This run uses the ASAP7 PDK with modified .lib files. The gates' delay, capacitance and power values were changed, so the results differ from those of the original ASAP7. The other PDK files (.lef, .gds, wire RC) are unchanged.

### src/rtl/store_narrow_unit.sv
// Store narrowing unit: truncates a register value to byte/half/word and writes it
// into a word-only data memory, using read-modify-write for sub-word stores.
module store_narrow_unit #(
    parameter int ADDR_WIDTH = 32
) (
    input  logic                  clk_i,
    input  logic                  rst_ni,
    input  logic                  start_i,
    input  logic [1:0]            size_i,
    input  logic [ADDR_WIDTH-1:0] addr_i,
    input  logic [31:0]           writeData_i,
    output logic                  busy_o,
    output logic                  done_o,
    output logic                  misaligned_o,
    output logic [ADDR_WIDTH-1:0] memAddr_o,
    output logic                  memRead_o,
    output logic                  memWrite_o,
    output logic [31:0]           memWriteData_o,
    input  logic [31:0]           memReadData_i,
    input  logic                  memReady_i
);

    typedef enum logic [1:0] {
        IDLE  = 2'b00,
        READ  = 2'b01,
        WRITE = 2'b10
    } state_t;

    localparam logic [1:0] SIZE_WORD = 2'b00;
    localparam logic [1:0] SIZE_HALF = 2'b01;
    localparam logic [1:0] SIZE_BYTE = 2'b10;

    state_t                  state_q, state_d;
    logic [ADDR_WIDTH-1:0]   addr_q, addr_d;
    logic [1:0]              size_q, size_d;
    logic [15:0]             wdata_q, wdata_d;
    logic [31:0]             word_q, word_d;
    logic                    done_q, done_d;
    logic                    mis_q, mis_d;
    logic                    busy_q, busy_d;
    logic                    memRead_q, memRead_d;
    logic                    memWrite_q, memWrite_d;
    logic                    alignOk;
    logic                    startAccept;

    // Replace only the addressed little-endian lane of the word read back from memory.
    function automatic logic [31:0] mergeLane(input logic [31:0] oldWord,
                                              input logic [15:0] newData,
                                              input logic [1:0]  size,
                                              input logic [1:0]  lane);
        logic [31:0] result;
        result = oldWord;
        if (size == SIZE_HALF) begin
            if (lane[1]) begin
                result[31:16] = newData;
            end else begin
                result[15:0] = newData;
            end
        end else begin
            case (lane)
                2'd0:    result[7:0]   = newData[7:0];
                2'd1:    result[15:8]  = newData[7:0];
                2'd2:    result[23:16] = newData[7:0];
                default: result[31:24] = newData[7:0];
            endcase
        end
        return result;
    endfunction

    always_comb begin
        alignOk = 1'b0;
        case (size_i)
            SIZE_WORD: alignOk = (addr_i[1:0] == 2'b00);
            SIZE_HALF: alignOk = ~addr_i[0];
            SIZE_BYTE: alignOk = 1'b1;
            default:   alignOk = 1'b0;
        endcase
    end

    assign startAccept = (state_q == IDLE) && start_i;

    always_ff @(posedge clk_i or negedge rst_ni) begin
        if (!rst_ni) begin
            state_q <= IDLE;
        end else begin
            state_q <= state_d;
        end
    end

    always_comb begin
        state_d = state_q;
        case (state_q)
            IDLE: begin
                if (start_i && alignOk) begin
                    state_d = (size_i == SIZE_WORD) ? WRITE : READ;
                end
            end
            READ: begin
                if (memReady_i) begin
                    state_d = WRITE;
                end
            end
            WRITE: begin
                if (memReady_i) begin
                    state_d = IDLE;
                end
            end
            default: state_d = IDLE;
        endcase
    end

    // Every output is computed one cycle ahead so that all of them leave flops.
    always_comb begin
        addr_d     = addr_q;
        size_d     = size_q;
        wdata_d    = wdata_q;
        word_d     = word_q;
        done_d     = 1'b0;
        mis_d      = 1'b0;
        busy_d     = (state_d == READ) || (state_d == WRITE);
        memRead_d  = (state_d == READ);
        memWrite_d = (state_d == WRITE);
        if (startAccept) begin
            addr_d  = addr_i;
            size_d  = size_i;
            wdata_d = writeData_i[15:0];
            if (!alignOk) begin
                done_d = 1'b1;
                mis_d  = 1'b1;
            end else if (size_i == SIZE_WORD) begin
                word_d = writeData_i;
            end
        end
        if ((state_q == READ) && memReady_i) begin
            word_d = mergeLane(memReadData_i, wdata_q, size_q, addr_q[1:0]);
        end
        if ((state_q == WRITE) && memReady_i) begin
            done_d = 1'b1;
        end
    end

    always_ff @(posedge clk_i or negedge rst_ni) begin
        if (!rst_ni) begin
            addr_q     <= '0;
            size_q     <= 2'b00;
            wdata_q    <= 16'h0000;
            word_q     <= 32'h0000_0000;
            done_q     <= 1'b0;
            mis_q      <= 1'b0;
            busy_q     <= 1'b0;
            memRead_q  <= 1'b0;
            memWrite_q <= 1'b0;
        end else begin
            addr_q     <= addr_d;
            size_q     <= size_d;
            wdata_q    <= wdata_d;
            word_q     <= word_d;
            done_q     <= done_d;
            mis_q      <= mis_d;
            busy_q     <= busy_d;
            memRead_q  <= memRead_d;
            memWrite_q <= memWrite_d;
        end
    end

    assign busy_o         = busy_q;
    assign done_o         = done_q;
    assign misaligned_o   = mis_q;
    assign memRead_o      = memRead_q;
    assign memWrite_o     = memWrite_q;
    assign memWriteData_o = word_q;
    assign memAddr_o      = {addr_q[ADDR_WIDTH-1:2], 2'b00};

endmodule

### config.mk
export PLATFORM = asap7
export DESIGN_NAME = store_narrow_unit
export DESIGN_NICKNAME = d
export VERILOG_FILES = /design/src/rtl/store_narrow_unit.sv
export SDC_FILE = /design/constraint.sdc
export NUM_CORES = 1
export LEC_CHECK = 0
export BUFFER_PORTS_ARGS = -buffer_cell BUFx2_ASAP7_75t_R
export CORE_ASPECT_RATIO = 1.5
export CORE_MARGIN = 0.5
export CORE_UTILIZATION = 48
export CORNER = TC
export CTS_BUF_LIST = BUFx4_ASAP7_75t_R BUFx8_ASAP7_75t_R BUFx16f_ASAP7_75t_R
export DETAILED_ROUTE_END_ITERATION = 12
export GPL_ROUTABILITY_DRIVEN = 0
export PLACE_DENSITY = 0.85
export SLEW_MARGIN = 20
export SYNTH_ARGS = -nofsm -noshare
export SYNTH_HDL_FRONTEND = slang
export SYNTH_SLANG_ARGS = --single-unit
export TC_NLDM_LIB_FILES = /design/modified/asap7sc7p5t_AO_RVT_TT_nldm_211120.lib /design/modified/asap7sc7p5t_INVBUF_RVT_TT_nldm_220122.lib /design/modified/asap7sc7p5t_OA_RVT_TT_nldm_211120.lib /design/modified/asap7sc7p5t_SIMPLE_RVT_TT_nldm_211120.lib /design/modified/asap7sc7p5t_SEQ_RVT_TT_nldm_220123.lib
### constraint.sdc
# times in ps, capacitances in fF
create_clock -name clk_i -period 354 [get_ports clk_i]
set_input_delay 17.7 -clock clk_i [delete_from_list [all_inputs] [get_ports clk_i]]
set_output_delay 17.7 -clock clk_i [all_outputs]
set_load 3 [all_outputs]
### asap7_excerpts/config.mk
# Excerpt of asap7/config.mk
# The design's config.mk overrides what is set with ?=.
export DONT_USE_CELLS          = *x1p*_ASAP7* *xp*_ASAP7*
export DONT_USE_CELLS          += SDF* ICG*
export IO_PLACER_H             ?= M4
export IO_PLACER_V             ?= M5
export PLACE_DENSITY ?= 0.60
export MIN_ROUTING_LAYER       ?= M2
export MIN_CLK_ROUTING_LAYER   ?= M4
export MAX_ROUTING_LAYER       ?= M7
### asap7_excerpts/tech.lef
# Excerpt of asap7/lef/asap7_tech_1x_201209.lef
LAYER M1
  TYPE ROUTING ;
  DIRECTION VERTICAL ;
  PITCH 0.036 ;
  WIDTH 0.018 ;
END M1
LAYER M2
  TYPE ROUTING ;
  DIRECTION HORIZONTAL ;
  WIDTH 0.018 ;
  PITCH 0.045 0.036 ;
END M2
LAYER M3
  TYPE ROUTING ;
  DIRECTION VERTICAL ;
  PITCH 0.036 ;
  WIDTH 0.018 ;
END M3
LAYER M4
  TYPE ROUTING ;
  DIRECTION HORIZONTAL ;
  PITCH 0.048 ;
  WIDTH 0.024 ;
END M4
LAYER M5
  TYPE ROUTING ;
  DIRECTION VERTICAL ;
  PITCH 0.048 ;
  WIDTH 0.024 ;
END M5
LAYER M6
  TYPE ROUTING ;
  DIRECTION HORIZONTAL ;
  PITCH 0.064 ;
  WIDTH 0.032 ;
END M6
LAYER M7
  TYPE ROUTING ;
  DIRECTION VERTICAL ;
  PITCH 0.064 ;
  WIDTH 0.032 ;
  TYPE ROUTING ;
  DIRECTION VERTICAL ;
END M7
# Excerpt of asap7/lef/asap7sc7p5t_28_R_1x_220121a.lef
SITE asap7sc7p5t
  CLASS CORE ;
  SIZE 0.054 BY 0.270 ;
END asap7sc7p5t
### asap7_excerpts/setRC.tcl
# Excerpt of asap7/setRC.tcl
# Resistance in kohm and capacitance in fF, per um of wire. Final timing uses extracted values instead.
set_layer_rc -layer M2 -resistance 4.62311E-02 -capacitance 1.84542E-01
set_layer_rc -layer M3 -resistance 3.63251E-02 -capacitance 1.53955E-01
set_layer_rc -layer M4 -resistance 2.03083E-02 -capacitance 1.89434E-01
set_layer_rc -layer M5 -resistance 1.93005E-02 -capacitance 1.71593E-01
set_layer_rc -layer M6 -resistance 1.18619E-02 -capacitance 1.76146E-01
set_layer_rc -layer M7 -resistance 1.25311E-02 -capacitance 1.47030E-01
set_wire_rc -signal -resistance 3.23151E-02 -capacitance 1.73323E-01
set_wire_rc -clock -resistance 5.13971E-02 -capacitance 1.44549E-01
### asap7_excerpts/modified/cells.lib
/* modified .lib: these are not the original PDK's values */
/* Excerpt of the modified library that the flow read. Cells: for some kinds of gate, the type with
   the most instances after synthesis of run 1. It also covers part of the worst setup path after
   layout of run 1. Delay tables are given for some arcs of that path, cut to the rows and columns
   near its slews and loads. The other tables are samples, cut to their first index points. Units
   and nominal conditions, the same in each file, are given once. Everything else is left out. */
/* /design/modified/asap7sc7p5t_AO_RVT_TT_nldm_211120.lib (modified) */
library (asap7sc7p5t_AO_RVT_TT_nldm_211120) {
  delay_model : table_lookup;
  capacitive_load_unit (1,ff);
  leakage_power_unit : "1pW";
  time_unit : "1ps";
  voltage_unit : "1V";
  nom_voltage : 0.7;
  lu_table_template (delay_template_7x7_x1) {
    variable_1 : input_net_transition;
    variable_2 : total_output_net_capacitance;
  }
  cell (AO21x1_ASAP7_75t_R) {
    area : 0.08748;
    leakage_power () {
      value : 70.3731;
    }
    pin (Y) {
      direction : output;
      function : "(A1 * A2) + (B)";
      timing () {
        related_pin : "A1";
        timing_sense : positive_unate;
        timing_type : combinational;
        cell_rise (delay_template_7x7_x1) {
          index_1 ("5, 10");
          index_2 ("0.72, 1.44");
          values ( \
            "25.411, 30.3986", \
            "27.0995, 32.0846" \
          );
        }
      }
    }
    pin (A1) {
      direction : input;
      capacitance : 0.500422;
    }
    pin (A2) {
      direction : input;
      capacitance : 0.513018;
    }
    pin (B) {
      direction : input;
      capacitance : 0.513663;
    }
  }
}
/* /design/modified/asap7sc7p5t_INVBUF_RVT_TT_nldm_220122.lib (modified) */
library (asap7sc7p5t_INVBUF_RVT_TT_nldm_211120) {
  lu_table_template (delay_template_7x7_x1) {
    variable_1 : input_net_transition;
    variable_2 : total_output_net_capacitance;
  }
  power_lut_template (power_template_7x7_x1) {
    variable_1 : input_transition_time;
    variable_2 : total_output_net_capacitance;
  }
  cell (BUFx2_ASAP7_75t_R) {
    area : 0.0729;
    leakage_power () {
      value : 84.5841;
    }
    pin (Y) {
      direction : output;
      function : "A";
      internal_power () {
        related_pin : "A";
        rise_power (power_template_7x7_x1) {
          index_1 ("5, 10");
          index_2 ("1.44, 2.88");
          values ( \
            "0.172055, 0.180283", \
            "0.168447, 0.175991" \
          );
        }
      }
    }
    pin (A) {
      direction : input;
      capacitance : 0.390024;
    }
  }
  cell (BUFx6f_ASAP7_75t_R) {
    area : 0.1458;
    pin (Y) {
      direction : output;
      function : "A";
      timing () {
        related_pin : "A";
        timing_sense : positive_unate;
        timing_type : combinational;
        cell_rise (delay_template_7x7_x1) {
          index_1 ("20, 40, 80");
          index_2 ("5.76, 11.52, 23.04");
          values ( \
            "33.1983, 39.5597, 51.4689", \
            "40.7861, 47.2173, 59.1861", \
            "51.1562, 57.6993, 69.6835" \
          );
        }
      }
    }
    pin (A) {
      direction : input;
      capacitance : 0.878095;
    }
  }
  cell (INVx1_ASAP7_75t_R) {
    area : 0.04374;
    leakage_power () {
      value : 28.6489;
    }
    pin (Y) {
      direction : output;
      function : "!A";
      timing () {
        related_pin : "A";
        timing_sense : negative_unate;
        timing_type : combinational;
        cell_rise (delay_template_7x7_x1) {
          index_1 ("5, 10");
          index_2 ("0.72, 1.44, 2.88");
          values ( \
            "8.21951, 11.7111, 18.5348", \
            "10.3522, 13.8229, 20.6024" \
          );
        }
      }
    }
    pin (A) {
      direction : input;
      capacitance : 0.440149;
    }
  }
}
/* /design/modified/asap7sc7p5t_OA_RVT_TT_nldm_211120.lib (modified) */
library (asap7sc7p5t_OA_RVT_TT_nldm_211120) {
  lu_table_template (delay_template_7x7_x1) {
    variable_1 : input_net_transition;
    variable_2 : total_output_net_capacitance;
  }
  cell (OA21x2_ASAP7_75t_R) {
    area : 0.10206;
    leakage_power () {
      value : 128.032;
    }
    pin (Y) {
      direction : output;
      function : "(A1 * B) + (A2 * B)";
      timing () {
        related_pin : "A1";
        timing_sense : positive_unate;
        timing_type : combinational;
        cell_rise (delay_template_7x7_x1) {
          index_1 ("5, 10");
          index_2 ("1.44, 2.88");
          values ( \
            "32.1834, 37.8104", \
            "34.5039, 40.1272" \
          );
        }
      }
    }
    pin (A1) {
      direction : input;
      capacitance : 0.416013;
    }
    pin (A2) {
      direction : input;
      capacitance : 0.438668;
    }
    pin (B) {
      direction : input;
      capacitance : 0.42949;
    }
  }
}
/* /design/modified/asap7sc7p5t_SIMPLE_RVT_TT_nldm_211120.lib (modified) */
library (asap7sc7p5t_SIMPLE_RVT_TT_nldm_211120) {
  lu_table_template (delay_template_7x7_x1) {
    variable_1 : input_net_transition;
    variable_2 : total_output_net_capacitance;
  }
  power_lut_template (power_template_7x7_x1) {
    variable_1 : input_transition_time;
    variable_2 : total_output_net_capacitance;
  }
  cell (AND2x2_ASAP7_75t_R) {
    area : 0.08748;
    leakage_power () {
      value : 124.322;
    }
    pin (Y) {
      direction : output;
      function : "(A * B)";
      timing () {
        related_pin : "B";
        timing_sense : positive_unate;
        timing_type : combinational;
        cell_rise (delay_template_7x7_x1) {
          index_1 ("20, 40, 80");
          index_2 ("1.44, 2.88, 5.76");
          values ( \
            "29.149, 33.4794, 41.0892", \
            "35.3146, 39.7508, 47.4482", \
            "43.4696, 47.9541, 55.7105" \
          );
        }
      }
      internal_power () {
        related_pin : "B";
        rise_power (power_template_7x7_x1) {
          index_1 ("5, 10");
          index_2 ("1.44, 2.88, 5.76");
          values ( \
            "0.185603, 0.194005, 0.202609", \
            "0.182018, 0.190328, 0.199129" \
          );
        }
      }
    }
    pin (A) {
      direction : input;
      capacitance : 0.347995;
    }
    pin (B) {
      direction : input;
      capacitance : 0.378952;
    }
  }
  cell (AND3x4_ASAP7_75t_R) {
    area : 0.20412;
    pin (Y) {
      direction : output;
      function : "(A * B * C)";
      timing () {
        related_pin : "B";
        timing_sense : positive_unate;
        timing_type : combinational;
        cell_rise (delay_template_7x7_x1) {
          index_1 ("10, 20, 40");
          index_2 ("2.88, 5.76");
          values ( \
            "34.5518, 39.669", \
            "37.6003, 42.698", \
            "42.9422, 48.059" \
          );
        }
      }
    }
    pin (A) {
      direction : input;
      capacitance : 0.716336;
    }
    pin (B) {
      direction : input;
      capacitance : 0.686047;
    }
    pin (C) {
      direction : input;
      capacitance : 0.70905;
    }
  }
  cell (AND4x2_ASAP7_75t_R) {
    area : 0.11664;
    pin (Y) {
      direction : output;
      function : "(A * B * C * D)";
      timing () {
        related_pin : "B";
        timing_sense : positive_unate;
        timing_type : combinational;
        cell_rise (delay_template_7x7_x1) {
          index_1 ("10, 20");
          index_2 ("2.88, 5.76");
          values ( \
            "48.499, 57.8146", \
            "51.1835, 60.469" \
          );
        }
      }
    }
    pin (A) {
      direction : input;
      capacitance : 0.427753;
    }
    pin (B) {
      direction : input;
      capacitance : 0.396832;
    }
    pin (C) {
      direction : input;
      capacitance : 0.395052;
    }
    pin (D) {
      direction : input;
      capacitance : 0.407388;
    }
  }
  cell (NAND2x1_ASAP7_75t_R) {
    area : 0.08748;
    leakage_power () {
      value : 47.4425;
    }
    pin (Y) {
      direction : output;
      function : "(!A) + (!B)";
      timing () {
        related_pin : "A";
        timing_sense : negative_unate;
        timing_type : combinational;
        cell_rise (delay_template_7x7_x1) {
          index_1 ("5, 10");
          index_2 ("0.72, 1.44");
          values ( \
            "11.5186, 14.8088", \
            "13.4227, 16.8209" \
          );
        }
      }
    }
    pin (A) {
      direction : input;
      capacitance : 0.940674;
    }
    pin (B) {
      direction : input;
      capacitance : 0.940814;
    }
  }
  cell (NOR2x1_ASAP7_75t_R) {
    area : 0.08748;
    leakage_power () {
      value : 86.9866;
    }
    pin (Y) {
      direction : output;
      function : "(!A * !B)";
      timing () {
        related_pin : "A";
        timing_sense : negative_unate;
        timing_type : combinational;
        cell_rise (delay_template_7x7_x1) {
          index_1 ("5, 10, 20");
          index_2 ("0.72, 1.44, 2.88");
          values ( \
            "9.8759, 12.8614, 18.7428", \
            "11.4759, 14.4849, 20.3969", \
            "14.0162, 17.3645, 23.3082" \
          );
        }
      }
    }
    pin (A) {
      direction : input;
      capacitance : 0.811102;
    }
    pin (B) {
      direction : input;
      capacitance : 0.823916;
    }
  }
  cell (OR4x1_ASAP7_75t_R) {
    area : 0.10206;
    leakage_power () {
      value : 53.2961;
    }
    pin (Y) {
      direction : output;
      function : "(A) + (B) + (C) + (D)";
      timing () {
        related_pin : "C";
        timing_sense : positive_unate;
        timing_type : combinational;
        cell_rise (delay_template_7x7_x1) {
          index_1 ("5, 10, 20, 40");
          index_2 ("0.72, 1.44");
          values ( \
            "18.0933, 21.9748", \
            "20.2766, 24.1571", \
            "24.2756, 28.1493", \
            "29.9535, 33.8971" \
          );
        }
      }
    }
    pin (A) {
      direction : input;
      capacitance : 0.506749;
    }
    pin (B) {
      direction : input;
      capacitance : 0.469077;
    }
    pin (C) {
      direction : input;
      capacitance : 0.46561;
    }
    pin (D) {
      direction : input;
      capacitance : 0.482147;
    }
  }
  cell (TIEHIx1_ASAP7_75t_R) {
    area : 0.04374;
    leakage_power () {
      value : 0.508563;
    }
    pin (H) {
      direction : output;
      function : "1";
    }
  }
}
/* /design/modified/asap7sc7p5t_SEQ_RVT_TT_nldm_220123.lib (modified) */
library (asap7sc7p5t_SEQ_RVT_TT_nldm_220123) {
  lu_table_template (delay_template_7x7) {
    variable_1 : input_net_transition;
    variable_2 : total_output_net_capacitance;
  }
  power_lut_template (passive_power_template_7x1) {
    variable_1 : input_transition_time;
  }
  cell (DFFASRHQNx1_ASAP7_75t_R) {
    area : 0.37908;
    leakage_power () {
      value : 236.615;
    }
    pin (QN) {
      direction : output;
      function : "IQN";
      timing () {
        related_pin : "CLK";
        timing_sense : non_unate;
        timing_type : rising_edge;
        cell_rise (delay_template_7x7) {
          index_1 ("10, 20, 40");
          index_2 ("0.72, 1.44");
          values ( \
            "103.371, 113.481", \
            "109.914, 120.058", \
            "120.793, 130.906" \
          );
        }
      }
    }
    pin (CLK) {
      direction : input;
      capacitance : 0.379577;
      internal_power () {
        when : "(!D * !RESETN * !SETN * !QN)";
        rise_power (passive_power_template_7x1) {
          index_1 ("5, 10");
          values ( \
            "0.293715, 0.290519" \
          );
        }
      }
    }
    pin (D) {
      direction : input;
      capacitance : 0.460577;
    }
    pin (RESETN) {
      direction : input;
      capacitance : 0.606628;
    }
    pin (SETN) {
      direction : input;
      capacitance : 0.885149;
    }
    ff (IQN,IQNN) {
      clear : "!SETN";
      clocked_on : "CLK";
      next_state : "!D";
      preset : "!RESETN";
    }
  }
}
(results with the modified .lib)
Use of the excerpt's cells after synthesis of run 1.
Instances and area: DFFASRHQNx1 (count 87, area of all instances 32.980 µm²); INVx1 (count 80, area of all instances 3.499 µm²); BUFx2 (count 72, area of all instances 5.249 µm²); AND2x2 (count 58, area of all instances 5.074 µm²); AO21x1 (count 57, area of all instances 4.986 µm²); OA21x2 (count 32, area of all instances 3.266 µm²); NOR2x1 (count 17, area of all instances 1.487 µm²); OR4x1 (count 16, area of all instances 1.633 µm²); NAND2x1 (count 12, area of all instances 1.050 µm²); BUFx6f (count 4, area of all instances 0.583 µm²); TIEHIx1 (count 1, area of all instances 0.044 µm²); types not in the excerpt (14) (count 145, area of all instances 15.688 µm²); all cells (count 581, area of all instances 75.539 µm²).

Worst setup path after layout of run 1, arc by arc. With extracted wires. A load is pins plus wire; the timer also models wire resistance, so a delay can differ from the table's value at that load.

Kind: reg-to-reg. Launch clock arrival: 93.4 ps.

Arc by arc: DFFASRHQNx1 (pins CLK->QN, edges rise->rise, wire delay to the input 0.0 ps, input transition 32.6 ps, output load 1.00 fF, arc delay 120.6 ps, output arrival 214.0 ps); BUFx6f (pins A->Y, edges rise->rise, wire delay to the input 0.1 ps, input transition 42.0 ps, output load 7.08 fF, arc delay 42.6 ps, output arrival 256.7 ps); AND3x4 (pins B->Y, edges rise->rise, wire delay to the input 0.3 ps, input transition 23.6 ps, output load 1.49 fF, arc delay 36.1 ps, output arrival 293.0 ps); AND4x2 (pins B->Y, edges rise->rise, wire delay to the input 0.1 ps, input transition 13.6 ps, output load 4.35 fF, arc delay 54.0 ps, output arrival 347.1 ps); BUFx6f (pins A->Y, edges rise->rise, wire delay to the input 0.5 ps, input transition 37.3 ps, output load 9.61 fF, arc delay 42.7 ps, output arrival 390.3 ps); AND2x2 (pins B->Y, edges rise->rise, wire delay to the input 3.2 ps, input transition 32.0 ps, output load 0.66 fF, arc delay 30.5 ps, output arrival 424.0 ps); OR4x1 (pins C->Y, edges rise->rise, wire delay to the input 0.1 ps, input transition 10.9 ps, output load 0.80 fF, arc delay 21.0 ps, output arrival 445.0 ps).

Arrival time: 445.1 ps. Data required time: 419.7 ps. Setup slack: -25.4 ps.

(results with the modified .lib)
==> results.json, run 1 <==
{
  "grt_pass1_vias": 6719,
  "endpoint_kind": "flop",
  "h-tree-depth": 3,
  "synth_top_cell_by_area": "DFFASRHQNx1",
  "core-area_sq_um": 153,
  "synth_area_leaders": "DFFASRHQNx1 44%, BUFx2 6.9%, AND2x2 6.7%, AO21x1 6.6%, AO221x1 6.4%",
  "layout_setup_ws_ps": -25.4,
  "worst_path_max_delay_cell": "DFFASRHQNx1",
  "initial_core_util": 0.492,
  "post_synth_num_cell_types": 25,
  "violations": "negative setup slack",
  "arrival_ps": 445,
  "syn_inst": 581,
  "clkTransAtPathRegs_ps": 34,
  "grt_max_degree": 61,
  "async_flop_share": 1.00,
  "clock_sinks": 87,
  "wirelength_mm": 2.04,
  "die_x_um": 11.2,
  "io_pins": 171,
  "setup_tns_ps": -766,
  "worst_pin_slew_ps": 235,
  "clk_latency_ps": 95,
  "root_buffer": "BUFx4",
  "grt_usage": 0.136,
  "ys.flop_type": "DFFASRHQNx1",
  "stdcell_count": 1086,
  "cts_tree": "built",
  "synth_warnings": 1,
  "holdCritPathClass": "primary input to flop",
  "drt_iter0_drc": 216,
  "cp_max_fo": 16,
  "first_pass_iters": 5,
  "fmax_mhz": 2640,
  "slew_viol_final": 0,
  "area_growth_pct": 43.1,
  "finalCriticalPeriod_ps": 379,
  "worstPathCellList": "BUFx6f, AND3x4, AND4x2, BUFx6f, AND2x2, OR4x1",
  "worstPathRequired_ps": 420,
  "yosysSeqAreaShare": 0.437,
  "min_period_over_period": 1.07,
  "status": "complete, but fails checks",
  "p_per_area_nw_per_um2": 12300,
  "final-setup-viol-count": 52,
  "clock_path_buffers": 2,
  "yosysMostFrequentCell": "DFFASRHQNx1",
  "cts_buffers": 9,
  "wl_per_cell_um": 1.88,
  "stdcell_area_sq_um": 108,
  "relSlewSlack": 0.265,
  "die_y_um": 16.4,
  "vias": 7049,
  "placed_cell_area_sq_um": 92.1,
  "cpMostUsedCell": "BUFx6f",
  "ant_nets": 0,
  "syn_area_sq_um": 75.5,
  "rows": 56,
  "pre_cts_ws_ps": -22.0,
  "grt-ovfl-total": 0,
  "drive_above_1_share": 0.537,
  "critPathKind": "flop to flop",
  "synth_commonest_cells": "87 x DFFASRHQNx1, 80 x INVx1, 72 x BUFx2",
  "portBuffers": 168,
  "antenna_cells": 0,
  "ys_ff_latch": 87,
  "synth.avg_cell_area_sq_um": 0.130,
  "hpwl_mm": 1.27,
  "cap_violations": 0,
  "ir_drop_mv": 4.85,
  "dp_cells": 884,
  "hold_viol_final": 0,
  "cp-start-kind": "flop",
  "critPathMaxStageDelay_ps": 121,
  "drc": 0,
  "p_leak_nw": 56.5,
  "rsz0062_at_grt": "true",
  "grt_pass1_wl_mm": 3.18,
  "dieArea_sq_um": 184,
  "fillers": 716,
  "synth_top_area_share": 0.437,
  "via_per_inst": 6.49,
  "finish.utilization": 0.704,
  "nNetsFinal": 1071,
  "fin_worst_skew_ps": 5.75
}
-- through the flow --
stage,hold slack (ps),power (W)
4_1_cts,0.162,0.00131
2_1_floorplan,-23.6,0.00102
5_1_grt,-0.739,0.00137
3_5_place_dp,18.4,0.00113
6_report,2.83,0.00133
3_3_place_gp,18.8,0.00113
-- report_power, final --
group / switching [W] / total (W) / leakage (nW) / internal [W]
logic: 0.000346 / 0.000699 / 43.2 / 0.000353
registers: 0.0000334 / 0.000483 / 12.1 / 0.000450
clock network: 0.0000843 / 0.000148 / 1.09 / 0.0000633
total: 0.000464 / 0.00133 / 56.5 / 0.000866
-- cells in the final DEF (no fill, tap or decap), drive strengths merged, types with 16 or more instances in the layout --
cell type	Yosys	routed
AND2	58	58
AND3	44	44
AND4	17	17
AO21	57	57
AO221	33	33
BUF	95	397
DFFASRHQN	87	87
INV	82	86
NOR2	17	17
OA21	32	32
OA211	18	18
OR4	16	16
TIEHI	1	87
-- layout make-up --
cell class	instances	area (sq um)	share of cell area
tie cells	89	3.89	0.0360
flip-flops and latches	87	33.0	0.305
clock inverters	4	0.321	0.00297
inverters	82	3.69	0.0341
repair buffers	385	30.9	0.286
multi-input cells	315	31.8	0.294
well taps	112	3.27	0.0302
clock buffers	12	1.22	0.0113
-- logic make-up (layout without fill, tap and decap cells) --
kind of cell / Yosys count / after routing / share of synthesized area
flip-flops: 87 / 87 / 0.437
other: 2 / 89 / 0.00116
AND/OR/NAND/NOR: 171 / 171 / 0.207
AO/OA/AOI/OAI: 144 / 144 / 0.208
buffers and inverters: 177 / 483 / 0.147
-- registers in the layout, indices dropped and copies added, names as in the netlist --
name	flops
busy_o	1
memWriteData_o	32
size_q	2
addr_q	32
wdata_q	16
memWrite_o	1
state_q	1
done_o	1
misaligned_o	1
-- final timing paths --
check                                  start                  to  slack (ps)  cells past startpoint
hold / removal             memReadData_i[29]  memWriteData_o[29]           3                      5
max in group asynchronous             rst_ni  memWriteData_o[29]         267                      5
hold reg to reg                   addr_q[31]          addr_q[31]         121                      2
min in group asynchronous             rst_ni          addr_q[27]          16                      5
setup reg to reg                  state_q[0]  memWriteData_o[18]         -25                      6
setup / recovery                  state_q[0]  memWriteData_o[18]         -25                      6
-- metal layers --
layer | wire length (um) | track usage | vias up
M7 | 0 | 0 | -
M2 | 573 | 0.270 | 3697
M1 | - | - | 2600
M5 | 105 | 0.0455 | 0
M4 | 232 | 0.0300 | 137
M3 | 1130 | 0.313 | 615
M6 | 0 | 0 | 0
-- critical path: cells and delay by family (launching register included) --
family / cells / cell delay [ps]
simple gates: 4 / 142
buf+inv: 2 / 85
flops: 1 / 121
-- what timing repair did --
action	4_1_cts	5_1_grt
cloned	2	0
setup buffers	1	0
resized for setup	12	7
pin swaps	5	8
endpoints found under the setup margin	75	78
hold endpoints to repair	127	17
hold buffers	170	13
Note: power is estimated with default switching activity, not from simulation.
==> run 2: changes to the inputs <==
--- a/config.mk
+++ b/config.mk
@@ -10,10 +10,9 @@
 export CORE_MARGIN = 0.5
 export CORE_UTILIZATION = 48
 export CORNER = TC
-export CTS_BUF_LIST = BUFx4_ASAP7_75t_R BUFx8_ASAP7_75t_R BUFx16f_ASAP7_75t_R
 export DETAILED_ROUTE_END_ITERATION = 12
 export GPL_ROUTABILITY_DRIVEN = 0
-export PLACE_DENSITY = 0.85
+export PLACE_DENSITY = 0.78
 export SLEW_MARGIN = 20
 export SYNTH_ARGS = -nofsm -noshare
 export SYNTH_HDL_FRONTEND = slang
(results with the modified .lib)
==> run 2 against run 1 <==
Compared with the run above: the run still ends with negative setup slack unresolved; die area did not move; first-iteration DRC count down 27%; core utilization rose by 0.27 points; hold slack improved by 0.70 ps; sequential power is essentially flat; sequential share of layout area is 0.11 points lower; final cell count unchanged; critical endpoint is now memWriteData_o[21]; largest power group unchanged.
==> results.json, run 2 (synthesized netlist as in run 1, its figures left out) <==
{
  "area_growth_pct": 43.6,
  "rows": 56,
  "finish.utilization": 0.707,
  "slew_viol_final": 0,
  "fillers": 743,
  "root_buffer": "BUFx4",
  "holdCritPathClass": "primary input to flop",
  "worst_pin_slew_ps": 212,
  "grt_pass1_vias": 6707,
  "first_pass_iters": 4,
  "critPathKind": "flop to flop",
  "cp-start-kind": "flop",
  "finalCriticalPeriod_ps": 386,
  "violations": "negative setup slack",
  "portBuffers": 168,
  "clk_latency_ps": 95,
  "fin_worst_skew_ps": 5.66,
  "relSlewSlack": 0.336,
  "p_leak_nw": 56.9,
  "clock_sinks": 87,
  "stdcell_area_sq_um": 108,
  "seq_area_sq_um": 33.0,
  "drc": 0,
  "dieArea_sq_um": 184,
  "h-tree-depth": 3,
  "ant_nets": 0,
  "clock_path_buffers": 2,
  "p_total_w": 0.00133,
  "cp_max_fo": 16,
  "layout_setup_ws_ps": -31.7,
  "via_per_inst": 6.48,
  "endpoint_kind": "flop",
  "core-area_sq_um": 153,
  "clkTransAtPathRegs_ps": 36,
  "whs_ps": 3.54,
  "mostFrequentLayoutCell": "BUFx2",
  "cts_buffers": 9,
  "wirelength_mm": 2.02,
  "p_per_area_nw_per_um2": 12300,
  "p_seq_frac": 0.365,
  "multi_input_comb_area_sq_um": 31.9,
  "setup_tns_ps": -861,
  "cap_violations": 0,
  "final-setup-viol-count": 36,
  "grt_usage": 0.131,
  "drt_iter0_drc": 157,
  "hp-start": "writeData_i[4]",
  "placed_cell_area_sq_um": 92.1,
  "r2r-start": "memWrite_o",
  "drive_above_1_share": 0.537,
  "p_int_w": 0.000866,
  "power.share.clock": 0.104,
  "grt_max_degree": 50,
  "grt-ovfl-total": 0,
  "die_y_um": 16.4,
  "cts_tree": "built",
  "hold_viol_final": 0,
  "arrival_ps": 451,
  "p_switching_w": 0.000463,
  "initial_core_util": 0.492,
  "ir_drop_mv": 4.34,
  "wl_per_cell_um": 1.86,
  "worstPathRequired_ps": 419,
  "final_cell_mix": "349 x BUFx2, 87 x DFFASRHQNx1, 87 x TIEHIx1, 79 x INVx1",
  "p_comb_frac": 0.531,
  "hpwl_mm": 1.33,
  "io_pins": 171,
  "min_period_over_period": 1.09,
  "p_sw_frac": 0.348,
  "die_x_um": 11.2,
  "rsz0062_at_grt": "true",
  "fmax_mhz": 2590,
  "status": "complete, but fails checks",
  "nNetsFinal": 1072,
  "vias": 7039,
  "crit_start": "memWrite_o",
  "reg2reg_depth": 6,
  "grt_pass1_wl_mm": 3.07,
  "min_delay_path_depth": 4,
  "antenna_cells": 0
}
[run 2: changes by cell type in the layout (fill, tap and decap cells not counted), moves of 3 or more]
cell,delta
BUFx12f,+3
BUFx6f,-3
INVx2,-4
INVx3,+3
[run 2: path summary, 6_finish.rpt]
check	end	slack [ps]
worst max-delay path	memWriteData_o[21]	-32
worst min-delay path	memWriteData_o[4]	4
worst max register to register	memWriteData_o[21]	-32
worst min register to register	addr_q[21]	120
max in group asynchronous	memWriteData_o[11]	276
min in group asynchronous	addr_q[26]	17
[run 2: cell type report]
cell class | count | share of cell area
Timing Repair Buffer | 386 | 0.289
Tie cell | 89 | 0.0359
Multi-Input combinational cell | 315 | 0.294
Clock buffer | 11 | 0.00981
Inverter | 82 | 0.0340
Sequential cell | 87 | 0.304
Clock inverter | 4 | 0.00309
Tap cell | 112 | 0.0301
[run 2: per-layer routing]
| metal | up-vias | global-route usage | wire length (um) | part of all wire |
|---|---|---|---|---|
| M1 | 2601 | - | - | - |
| M2 | 3642 | 0.252 | 552 | 0.27 |
| M3 | 667 | 0.308 | 1130 | 0.56 |
| M4 | 127 | 0.0307 | 248 | 0.12 |
| M5 | 2 | 0.0415 | 85 | 0.042 |
| M6 | 0 | 0 | 0 | 0 |
| M7 | - | 0 | 0 | 0 |
[run 2: power groups by stage]
stage	sequential [W]	combinational, W	clock, W
final	0.000484	0.000706	0.000138
after global routing	0.000489	0.000733	0.000147
after CTS	0.000484	0.000686	0.000140
after detailed placement	0.000494	0.000639	0
after global placement	0.000493	0.000633	0
after floorplan	0.000487	0.000532	0
[run 2: stage by stage]
stage	setup slack (ps)	std cells
after CTS	-26.9	1071
after detailed placement	-43.4	884
after global placement	-37.1	884
after floorplan	-27.8	668
final	-31.7	1086
after global routing	-37.4	1086
[run 2: repair_timing]
action,4_1_cts,5_1_grt
hold endpoints to repair,125,28
hold buffers,170,11
cloned,1,4
pin swaps,1,2
endpoints found under the setup margin,35,55
setup buffers,1,0
gates resized for setup,10,12
[run 2: worst max-delay path, cell delays in order, from the launching register on]
cell and delay, ps:
DFFASRHQNx1 124, BUFx6f 43, AND3x4 38, AND4x2 56
BUFx12f 39, AND2x2 29, OR4x1 21
==> run 3: changes to the inputs <==
--- a/config.mk
+++ b/config.mk
@@ -12,6 +12,7 @@
 export CORNER = TC
 export DETAILED_ROUTE_END_ITERATION = 12
 export GPL_ROUTABILITY_DRIVEN = 0
+export GPL_TIMING_DRIVEN = 0
 export PLACE_DENSITY = 0.78
 export SLEW_MARGIN = 20
 export SYNTH_ARGS = -nofsm -noshare
(results with the modified .lib)
==> run 3 against run 2 <==
Compared with the run above: the flow still finishes with violations (negative setup slack); critical path type unchanged; flip-flop and latch count did not move; sequential power barely moved; combinational power rose by 14%; critical path depth did not move; worst setup slack got worse by 17 ps; register-to-register slack got worse by 17 ps.
==> results.json, run 3 (synthesized netlist as in run 1, its figures left out) <==
{
  "cap_violations": 0,
  "cp-start-kind": "flop",
  "critPathMaxStageDelay_ps": 141,
  "final-setup-viol-count": 84,
  "initial_core_util": 0.492,
  "ant_nets": 0,
  "rsz0062_at_grt": "true",
  "seq_area_sq_um": 33.0,
  "clk_latency_ps": 96,
  "endpoint_kind": "flop",
  "worstPathCellList": "BUFx3, BUFx6f, NAND2x2, BUFx6f, AO221x1, AO221x1",
  "die_x_um": 11.2,
  "first_pass_iters": 4,
  "io_pins": 171,
  "worst_pin_slew_ps": 113,
  "core-area_sq_um": 153,
  "portBuffers": 168,
  "m2Wirelength_um": 645,
  "grt_usage": 0.143,
  "worstPathRequired_ps": 417,
  "fmax_mhz": 2480,
  "slew_viol_final": 0,
  "h-tree-depth": 3,
  "antenna_cells": 0,
  "wirelength_mm": 2.32,
  "fillers": 727,
  "final_cell_mix": "403 x BUFx2, 87 x DFFASRHQNx1, 87 x TIEHIx1, 80 x INVx1, 56 x AO21x1",
  "cp_max_fo": 6,
  "die_y_um": 16.4,
  "multi_input_comb_area_sq_um": 34.7,
  "grt-ovfl-total": 0,
  "finalCriticalPeriod_ps": 403,
  "m3_length_mm": 1.31,
  "cts_tree": "built",
  "drive_above_1_share": 0.580,
  "drc": 0,
  "clock_sinks": 87,
  "dp_cells": 950,
  "p_per_area_nw_per_um2": 12000,
  "cts_buffers": 9,
  "hold_viol_final": 0,
  "stdcell_count": 1166,
  "dieArea_sq_um": 184,
  "min_period_over_period": 1.14,
  "wl_per_cell_um": 1.99,
  "p_leak_nw": 68.5,
  "relSlewSlack": 0.648,
  "root_buffer": "BUFx4",
  "rows": 56,
  "layout_setup_ws_ps": -49.0,
  "drt_iter0_drc": 194,
  "worst_path_max_delay_cell": "DFFASRHQNx1",
  "dr.max_layer_used": "M7",
  "via_per_inst": 6.51,
  "area_growth_pct": 58.7,
  "ir_drop_mv": 4.53,
  "clock_path_buffers": 2,
  "nNetsFinal": 1151,
  "wl_m4_um": 245,
  "pre_cts_ws_ps": -66.4,
  "status": "complete, but fails checks",
  "violations": "negative setup slack",
  "grt_pass1_vias": 7164,
  "holdCritPathClass": "primary input to flop",
  "arrival_ps": 466,
  "grt_max_degree": 40,
  "mostFrequentLayoutCell": "BUFx2",
  "vias": 7595,
  "grt_pass1_wl_mm": 3.31,
  "hp-start": "memReadData_i[6]",
  "r2r-start": "addr_q[1]",
  "hpwl_mm": 1.48,
  "crit_start": "addr_q[1]",
  "critPathKind": "flop to flop",
  "fin_worst_skew_ps": 5.03,
  "clkTransAtPathRegs_ps": 37
}
-- run 3: critical path: cells and delay by family, from the launching register on --
| family | cells | cell delay (ps) |
|---|---|---|
| flip-flops | 1 | 141 |
| buffers and inverters | 3 | 130 |
| AO/OA/AOI/OAI | 2 | 82 |
| AND/OR/NAND/NOR | 1 | 15 |
-- run 3: what timing repair did --
item | 4_1_cts | 5_1_grt
setup buffers | 7 | 4
cloned | 6 | 10
hold buffers | 174 | 20
endpoints found under the hold margin | 174 | 20
gates resized for setup | 40 | 87
pin swaps | 15 | 53
setup endpoints to repair | 46 | 85
-- run 3: through the flow --
stage | setup TNS [ps] | power (W) | hold WS [ps] | cell area [sq um] | util
2_1_floorplan | -427 | 0.00102 | -23.6 | 80.5 | -
3_3_place_gp | -1447 | 0.00119 | 55.0 | 96.1 | 0.626
3_5_place_dp | -1592 | 0.00120 | 14.2 | 96.7 | 0.630
4_1_cts | -1289 | 0.00137 | 0.239 | 112 | 0.732
5_1_grt | -3207 | 0.00148 | -0.0849 | 120 | 0.781
6_report | -2456 | 0.00144 | 2.90 | 120 | 0.781
-- run 3: where the power goes --
group	internal, W	leakage [nW]	switching (W)
clock network	0.0000629	1.16	0.0000899
logic	0.000429	55.2	0.000375
registers	0.000449	12.1	0.0000359
total	0.000941	68.5	0.000501
-- run 3: worst paths after layout --
kind                                      endpoint  slack, ps  cells after the start
worst min register to register          addr_q[21]        120                      2
worst max-delay path            memWriteData_o[10]        -49                      6
worst min-delay path             memWriteData_o[6]          3                      3
worst max register to register  memWriteData_o[10]        -49                      6
max in group asynchronous        memWriteData_o[9]        223                      6
min in group asynchronous               addr_q[26]          4                      5
-- run 3: cell type report --
type                            instances  area share
Buffer                                 75      0.0707
Clock inverter                          4     0.00341
Timing Repair Buffer                  389       0.261
Tap cell                              112      0.0273
Sequential cell                        87       0.275
Clock buffer                           12      0.0102
Tie cell                               89      0.0325
Multi-Input combinational cell        316       0.289
Inverter                               82      0.0305
-- run 3: metal layers --
layer  GRT usage  vias up
M7             0        -
M6             0        2
M5        0.0495        6
M4        0.0311      146
M3         0.339      675
M2         0.269     4003
M1             -     2763
